### config.mk
export PLATFORM = asap7
export DESIGN_NAME = trace_capture
export DESIGN_NICKNAME = d
export VERILOG_FILES = /design/src/rtl/trace_capture.sv
export SDC_FILE = /design/constraint.sdc
export NUM_CORES = 1
export LEC_CHECK = 0
export ABC_AREA = 0
export BUFFER_PORTS_ARGS = -buffer_cell BUFx4_ASAP7_75t_R
export CAP_MARGIN = 30
export CORE_AREA = 1.5 1.5 54.6 54.8
export CORNER = TC
export CTS_CLUSTER_SIZE = 40
export DETAILED_ROUTE_END_ITERATION = 7
export DIE_AREA = 0 0 56.1 56.3
export RECOVER_POWER = 25
export SLEW_MARGIN = 20
export SYNTH_ARGS = -nofsm -noshare
export SYNTH_HDL_FRONTEND = slang
export SYNTH_SLANG_ARGS = --single-unit
### constraint.sdc
# times in ps, capacitances in fF
create_clock -name clk -period 1123 [get_ports clk]
set_clock_uncertainty 5 [all_clocks]
set_input_delay 168.45 -clock clk [delete_from_list [all_inputs] [get_ports clk]]
set_output_delay 168.45 -clock clk [all_outputs]
set_load 5 [all_outputs]
### src/rtl/trace_capture.sv
// Debug trace capture buffer: records {pc, instr, alu} once per clock after arm (optionally
// gated by a PC-match trigger) and lets a host drain the entries through a valid/ready port.
module trace_capture #(
    parameter int unsigned DEPTH = 16,
    parameter int unsigned PTR_W = 4
) (
    input  logic             clk,
    input  logic             reset,
    input  logic             arm,
    input  logic             stop,
    input  logic             trig_en,
    input  logic [31:0]      trig_pc,
    input  logic [31:0]      debug_pc,
    input  logic [31:0]      debug_instr,
    input  logic [31:0]      debug_alu,
    input  logic             rd_ready,
    output logic             rd_valid,
    output logic [31:0]      rd_pc,
    output logic [31:0]      rd_instr,
    output logic [31:0]      rd_alu,
    output logic [1:0]       state,
    output logic [PTR_W:0]   count
);

    typedef enum logic [1:0] {
        StIdle    = 2'd0,
        StArmed   = 2'd1,
        StCapture = 2'd2,
        StDone    = 2'd3
    } state_e;

    localparam logic [PTR_W:0] CountLast = (PTR_W + 1)'(DEPTH - 1);
    localparam logic [PTR_W:0] CountOne  = (PTR_W + 1)'(1);

    state_e             state_q, state_d;
    logic [PTR_W:0]     count_q, count_d;
    logic [PTR_W-1:0]   wr_ptr_q, wr_ptr_d;
    logic [PTR_W-1:0]   rd_ptr_q, rd_ptr_d;
    logic               wr_en;

    logic [95:0]        mem [DEPTH];
    logic [95:0]        rd_entry;

    // Next-state: arm overrides everything, then stop, then write, then pop.
    always_comb begin
        state_d  = state_q;
        count_d  = count_q;
        wr_ptr_d = wr_ptr_q;
        rd_ptr_d = rd_ptr_q;
        wr_en    = 1'b0;

        if (arm) begin
            count_d  = '0;
            wr_ptr_d = '0;
            rd_ptr_d = '0;
            state_d  = trig_en ? StArmed : StCapture;
        end else begin
            unique case (state_q)
                StIdle: begin
                end
                StArmed: begin
                    if (stop) begin
                        state_d = StDone;
                    end else if (debug_pc == trig_pc) begin
                        wr_en    = 1'b1;
                        wr_ptr_d = wr_ptr_q + 1'b1;
                        count_d  = count_q + 1'b1;
                        state_d  = StCapture;
                    end
                end
                StCapture: begin
                    if (stop) begin
                        state_d = StDone;
                    end else begin
                        wr_en    = 1'b1;
                        wr_ptr_d = wr_ptr_q + 1'b1;
                        count_d  = count_q + 1'b1;
                        if (count_q == CountLast) begin
                            state_d = StDone;
                        end
                    end
                end
                StDone: begin
                    if (count_q == '0) begin
                        state_d = StIdle;
                    end else if (rd_ready) begin
                        rd_ptr_d = rd_ptr_q + 1'b1;
                        count_d  = count_q - 1'b1;
                        if (count_q == CountOne) begin
                            state_d = StIdle;
                        end
                    end
                end
                default: begin
                    state_d = StIdle;
                end
            endcase
        end
    end

    always_ff @(posedge clk or negedge reset) begin
        if (!reset) begin
            state_q  <= StIdle;
            count_q  <= '0;
            wr_ptr_q <= '0;
            rd_ptr_q <= '0;
        end else begin
            state_q  <= state_d;
            count_q  <= count_d;
            wr_ptr_q <= wr_ptr_d;
            rd_ptr_q <= rd_ptr_d;
        end
    end

    // Trace storage carries no reset; stale contents are never visible past count.
    always_ff @(posedge clk) begin
        if (wr_en) begin
            mem[wr_ptr_q] <= {debug_pc, debug_instr, debug_alu};
        end
    end

    always_comb begin
        rd_valid = (state_q == StDone) && (count_q != '0);
        rd_entry = rd_valid ? mem[rd_ptr_q] : 96'd0;
    end

    assign rd_pc    = rd_entry[95:64];
    assign rd_instr = rd_entry[63:32];
    assign rd_alu   = rd_entry[31:0];
    assign state    = state_q;
    assign count    = count_q;

endmodule

==> results.sh, run 1 <==
export IMPL_status="finished, violations left"
export IMPL_violations="capacitance limit, slew limit"
export IMPL_hp_class="flop to flop"
export IMPL_synthToLayoutAreaGrowth_pct=3.86
export IMPL_ir_drop_v=0.00231
export IMPL_rows=196
export IMPL_slowest_stage="DFFASRHQNx1"
export IMPL_drtAntennaViolNets=0
export IMPL_cts_sinks=1551
export IMPL_post_route_period_util_pct=75.6
export IMPL_whs_ps=46.1
export IMPL_start_util_pct=39.9
export IMPL_cp_start_kind="flop"
export IMPL_die_w_um=56.1
export IMPL_synth_ff_type="DFFHQNx1"
export IMPL_slew_viol_final=544
export IMPL_ios=238
export IMPL_worstSetupEndpointType="output port"
export IMPL_leakage_nw=1120
export IMPL_cts_tree="built"
export IMPL_cts_max_level=3
export IMPL_grt_pass1_wl_mm=47.1
export IMPL_rsz0062_at_grt="false"
export IMPL_power_density_nw_per_um2=4370
export IMPL_ys_seq_area_share_pct=40.5
export IMPL_max_freq_mhz=1180
export IMPL_nets=8203
export IMPL_die_area_um2=3160
export IMPL_r2r_end="mem[2][67]"
export IMPL_grt_overflow=0
export IMPL_dr_first_iter_drc_count=1680
export IMPL_globalplace_congestion=0.558
export IMPL_finalWirelength_mm=34.0
export IMPL_grt_start_max_net_pins=159
export IMPL_crit_reg2reg_launch="state[1]"
export IMPL_syn_cell_area_um2=1120
export IMPL_wl_per_cell_um=3.89
export IMPL_post_dp_hpwl_mm=17.5
export IMPL_cts_resized=0
export IMPL_drv_cap=2
export IMPL_cts_setup_buffers=0
export IMPL_drive_above_1_share_pct=26.4
export IMPL_clock_latency_ps=106
export IMPL_grt_pass1_vias=69300
export IMPL_regArea_um2=454
export IMPL_crit_family="buffers and inverters"
export IMPL_ctsRootBufferMaster="BUFx16f"
export IMPL_setup_tns_ps=0
export IMPL_slew_headroom_pct=-57.4
export IMPL_worst_slew_pin_slew_ps=504
export IMPL_synth_seq_cells=1551
export IMPL_holdBufCountCts=0
export IMPL_async_flop_share_pct=0.967
export IMPL_dp_cells=8553
export IMPL_final_common_cell="DFFHQNx1"
export IMPL_hold_end="mem[2][94]"
export IMPL_die_y_um=56.3
export IMPL_fin_ws_ps=274
export IMPL_drc=0
export IMPL_vias_per_cell=9.37
export IMPL_avgSynthCellArea_um2=0.132
export IMPL_final_cell_mix="1536 x DFFHQNx1, 1140 x AO22x1, 1022 x NOR2x1"
export IMPL_cp_arrival_ps=676
export IMPL_ys_warn_count=1
export IMPL_post_route_min_period_ps=849
export IMPL_final_util_pct=41.4
export IMPL_final_cells=8730
export IMPL_numCtsBuffers=87
export IMPL_timing_hold_worst_start="mem[2][94]"
export IMPL_vias=81800
export IMPL_critPathBufInv=4
export IMPL_ys_types=40
export IMPL_io_buffers=237
export IMPL_critPathMaxFanout=93
export IMPL_place_ws_ps=328
export IMPL_fillers=13000
export IMPL_firstDrtPassIters=5
export IMPL_max_stage_delay_ps=90
export IMPL_path_clk_slew_ps=22
export IMPL_worstHoldPathCells=1
export IMPL_finalHoldViolCount=0
export IMPL_num_antenna_cells=0
export IMPL_critPathKind="flop to output port"
export IMPL_ff2ff_setup_slack_ps=401
export IMPL_grt_use_total_pct=12.3
export IMPL_worstPathCellList="BUFx10 -> BUFx24 -> BUFx6f -> NAND2x1 -> OA211x2 -> OR3x1 -> AND3x1 -> OA21x2 -> BUFx4"
export IMPL_reg2reg_depth=7
export IMPL_setup_viol=0
export IMPL_core_um2=2810
export IMPL_timing_critical_path_required_ps=950
export IMPL_synth_cells=8507
export IMPL_multiInputGateArea_um2=560
export IMPL_clockBufferDepth=3
-- cell type report --
class / instances / share of cell area (%)
clock buffer: 135 / 4.01
clock inverter: 25 / 0.358
inverter: 828 / 3.13
multi-input combinational: 5210 / 48.1
sequential: 1551 / 39.0
tap: 590 / 1.48
tie: 15 / 0.0564
timing repair buffer: 376 / 3.88
-- per-stage QoR --
stage | cell area (um2) | total power, mW
6_report | 1160 | 5.08
4_1_cts | 1160 | 5.07
2_1_floorplan | 1120 | 3.34
5_1_grt | 1160 | 5.20
3_3_place_gp | 1110 | 3.54
3_5_place_dp | 1110 | 3.54
-- sequential cells by signal (all words and copies together) (netlist names) --
| signal | cells |
|---|---|
| count | 5 |
| mem | 1536 |
| rd_ptr_q | 4 |
| state | 2 |
| wr_ptr_q | 4 |
-- Yosys cell counts, types with 4 or more instances --
master | n | area [um2]
DFFHQNx1 | 1536 | 448
AO22x1 | 1102 | 145
NOR2x1 | 1022 | 89.4
INVx1 | 827 | 36.2
BUFx2 | 825 | 60.1
OA211x2 | 767 | 89.5
NAND2x1 | 719 | 62.9
AO22x2 | 427 | 62.3
OR3x1 | 347 | 30.4
AND2x2 | 290 | 25.4
AND3x1 | 143 | 12.5
OA21x2 | 104 | 10.6
AO21x1 | 84 | 7.35
OAI21x1 | 78 | 9.10
BUFx3 | 58 | 5.07
OR4x1 | 35 | 3.57
XOR2x2 | 32 | 5.13
BUFx6f | 22 | 3.21
DFFASRHQNx1 | 15 | 5.69
NAND2x2 | 14 | 2.04
BUFx4f | 12 | 1.40
AND4x1 | 9 | 0.919
OA31x2 | 5 | 1.09
OAI22x1 | 5 | 0.729
AOI21x1 | 4 | 0.467
AOI22x1 | 4 | 0.583
-- logic make-up after synthesis --
group                  count (synthesis)  share of synthesized area, %
AND/OR/NAND/NOR                     2591                          20.4
buffers and inverters               1745                          9.47
XOR/XNOR                              35                         0.501
other                                  1                       0.00390
flip-flops                          1551                          40.5
AO/OA/AOI/OAI                       2584                          29.2
-- how the worst max path moves through the flow --
stage               slack (ps)  cells past startpoint            to        start
CTS                        273                      7  rd_instr[22]  rd_ptr_q[1]
global placement           328                      9    mem[1][61]  debug_pc[0]
global route               244                      6    rd_alu[29]     state[1]
floorplan                  630                     11    mem[9][55]   trig_pc[2]
detailed placement         328                      9    mem[1][65]  debug_pc[0]
finish                     274                      9   rd_instr[4]  rd_ptr_q[0]
-- report_power, final --
group          leakage, nW  internal (mW)  switching [mW]  total [mW]
Combinational          699          0.689           0.643        1.33
Sequential             338           2.01           0.167        2.18
Clock                 78.4          0.938           0.630        1.57
-- worst reg2reg max path, stage by stage, from the launching register on --
cell	delay, ps
DFFASRHQNx1	96
INVx4	20
OR4x1	78
OR3x1	51
OR4x1	47
NAND2x1	107
BUFx2	187
AO22x1	110
-- metal layers --
layer  up-vias  wire [um]  global-route usage (%)
M2       47200      12700                    28.7
M7           -          0                       0
M3        5673      16600                    25.8
M6           2          1                       0
M5           4        894                    2.05
M1       28500          -                       -
M4         495       3680                    3.09
(Power assumes the default switching activity.)
==> inputs of run 2 (changes only) <==
--- a/config.mk
+++ b/config.mk
@@ -5,14 +5,14 @@
 export SDC_FILE = /design/constraint.sdc
 export NUM_CORES = 1
 export LEC_CHECK = 0
-export ABC_AREA = 0
+export ABC_AREA = 1
 export BUFFER_PORTS_ARGS = -buffer_cell BUFx4_ASAP7_75t_R
 export CAP_MARGIN = 30
-export CORE_AREA = 1.5 1.5 54.6 54.8
+export CORE_AREA = 1.5 1.5 66.4 66.6
 export CORNER = TC
 export CTS_CLUSTER_SIZE = 40
 export DETAILED_ROUTE_END_ITERATION = 7
-export DIE_AREA = 0 0 56.1 56.3
+export DIE_AREA = 0 0 67.9 68.1
 export RECOVER_POWER = 25
 export SLEW_MARGIN = 20
 export SYNTH_ARGS = -nofsm -noshare
==> constraint.sdc (replaced) <==
# times in ps, capacitances in fF
create_clock -name clk -period 850 [get_ports clk]
set_clock_uncertainty 5 [all_clocks]
set_input_delay 127.5 -clock clk [delete_from_list [all_inputs] [get_ports clk]]
set_output_delay 127.5 -clock clk [all_outputs]
set_load 5 [all_outputs]
==> run 2 against run 1 <==
Net effect:
- the run still ends with capacitance limit, slew limit unresolved
- clock power increased by 35%
- combinational power increased to 3.1 times the previous value
- sequential share of layout area decreased by 12 points
- die area increased by 46%
- area after synthesis increased by 50%
- global-route usage decreased by 2.7 points
- sequential cell count unchanged
- register-to-register slack got worse by 260 ps
- total power increased by 82%
- non-clock buffer count increased by 168
- critical endpoint is now mem[9][62]
- largest power group is now combinational cells
==> results.sh, run 2 <==
export IMPL_status="finished, violations left"
export IMPL_finalHoldViolCount=0
export IMPL_final_util_pct=39.5
export IMPL_violations="capacitance limit, slew limit"
export IMPL_worst_slew_pin_slew_ps=473
export IMPL_rows=240
export IMPL_synth_seq_cells=1551
export IMPL_synth_ff_type="DFFHQNx1"
export IMPL_power_density_nw_per_um2=5560
export IMPL_grt_pass1_wl_mm=56.0
export IMPL_drv_cap=1
export IMPL_leakage_nw=1490
export IMPL_wl_per_cell_um=3.24
export IMPL_largest_reg_flops=1536
export IMPL_synth_area_leader_cell="DFFHQNx1"
export IMPL_slew_viol_final=512
export IMPL_synth_top_area_share_pct=26.7
export IMPL_vias_per_cell=8.34
export IMPL_async_flop_share_pct=0.967
export IMPL_timing_critical_path_required_ps=945
export IMPL_synthToLayoutAreaGrowth_pct=-0.945
export IMPL_clock_latency_ps=124
export IMPL_grt_pass1_vias=91400
export IMPL_ys_types=35
export IMPL_num_antenna_cells=0
export IMPL_die_w_um=67.9
export IMPL_synthTopCellsByArea="DFFHQNx1 27%, NAND3x2 18%, NAND2x2 12%"
export IMPL_grt_start_max_net_pins=113
export IMPL_whs_ps=42.5
export IMPL_grt_overflow=0
export IMPL_die_area_um2=4620
export IMPL_clockBufferDepth=4
export IMPL_synth_cells=11400
export IMPL_start_util_pct=39.9
export IMPL_ios=238
export IMPL_cp_arrival_ps=889
export IMPL_drive_above_1_share_pct=29.5
export IMPL_post_route_min_period_ps=794
export IMPL_die_y_um=68.1
export IMPL_worstSetupEndpointType="flop"
export IMPL_hp_class="primary input to asynchronous set/reset pin"
export IMPL_cts_tree="built"
export IMPL_drc=0
export IMPL_avgSynthCellArea_um2=0.148
export IMPL_setup_tns_ps=0
export IMPL_nets=10900
export IMPL_syn_cell_area_um2=1680
export IMPL_io_buffers=237
export IMPL_max_freq_mhz=1260
export IMPL_dr_first_iter_drc_count=1308
export IMPL_ctsRootBufferMaster="BUFx16f"
export IMPL_ys_top_cells_by_count="1972 x AO21x1, 1578 x OAI21x1, 1569 x INVx1, 1536 x DFFHQNx1, 1331 x NAND2x2"
export IMPL_grt_use_total_pct=9.60
export IMPL_setup_viol=0
export IMPL_critPathKind="primary input to flop"
export IMPL_cts_max_level=3
export IMPL_final_cell_mix="1972 x AO21x1, 1578 x OAI21x1, 1561 x INVx1"
export IMPL_regMostFlops="mem"
export IMPL_finalWirelength_mm=37.6
export IMPL_final_common_cell="AO21x1"
export IMPL_post_route_period_util_pct=93.4
export IMPL_critPathMaxFanout=58
export IMPL_numCtsBuffers=96
export IMPL_drtAntennaViolNets=0
export IMPL_path_clk_slew_ps=16
export IMPL_post_dp_hpwl_mm=21.6
export IMPL_ys_warn_count=1
export IMPL_globalplace_congestion=0.547
export IMPL_cts_sinks=1551
export IMPL_core_um2=4200
export IMPL_yosysMostFrequentCell="AO21x1"
export IMPL_cp_start_kind="primary input"
export IMPL_vias=96800
export IMPL_power_total_mw=9.24
export IMPL_cts_setup_buffers=0
export IMPL_rsz0062_at_grt="false"
export IMPL_firstDrtPassIters=4
export IMPL_slew_headroom_pct=-47.7
export IMPL_ys_seq_area_share_pct=27.1
export IMPL_ir_drop_v=0.00293
## run 2: cell type report
cell class	instances	area (um2)
fill	18400	2540
inverter	1571	69.1
tap	722	21.1
timing repair buffer	544	71.4
multi-input combinational	7033	994
clock buffer	147	48.8
clock inverter	19	2.07
sequential	1551	454
tie	15	0.656
## run 2: where the power goes
| group | internal [mW] | leakage (nW) | switching, mW |
|---|---|---|---|
| sequential | 2.86 | 342 | 0.192 |
| clock | 1.28 | 79.6 | 0.835 |
| combinational | 1.48 | 1070 | 2.58 |
| total | 5.62 | 1490 | 3.61 |
## run 2: cells by family (layout without fill, tap and decap cells)
logic type	Yosys count	after routing	share of synthesized area, %
compound gates	3787	3787	22.8
flops	1551	1551	27.1
other cells	1	15	0.00261
buf+inv	2777	2281	13.7
simple gates	3189	3189	35.9
xor+xnor	57	57	0.591
## run 2: worst paths after layout
check	slack (ps)	depth (start not counted)	endpoint	start
max	56	12	mem[9][62]	debug_pc[0]
min	43	3	count[4]	reset
max in group asynchronous	759	3	wr_ptr_q[0]	reset
min reg2reg	57	3	mem[6][86]	mem[6][86]
max reg2reg	146	10	mem[9][62]	state[1]
min in group clk	49	4	state[1]	trig_en
## run 2: metal layers
metal / up-vias / wire (um) / GRT usage, %
M1: 34600 / - / -
M2: 57000 / 15000 / 23.4
M3: 4729 / 18900 / 20.3
M4: 377 / 3040 / 1.63
M5: 2 / 588 / 1.09
M6: 0 / 0 / 0
M7: - / 0 / 0
## run 2: through the flow
stage,instances,cell area [um2],worst slack (ps)
2_1_floorplan,11400,1680,369
3_3_place_gp,11400,1600,173
3_5_place_dp,11400,1600,176
4_1_cts,11600,1650,65.1
5_1_grt,11600,1660,37.9
6_report,11600,1660,55.9
## run 2: critical path, stage by stage
cell and delay (ps):
BUFx2 87, XOR2x1 47, NOR2x1 17, NAND2x1 17, NOR2x1 20, NAND2x1 47, NOR3x2 40, OAI21x1 33
BUFx2 99, BUFx2 180, OAI21x1 45, NAND2x2 23
## run 2: timing repair
item                      CTS  global route
hold buffers                3             0
hold endpoints to repair   16             0
resized for setup           0             0
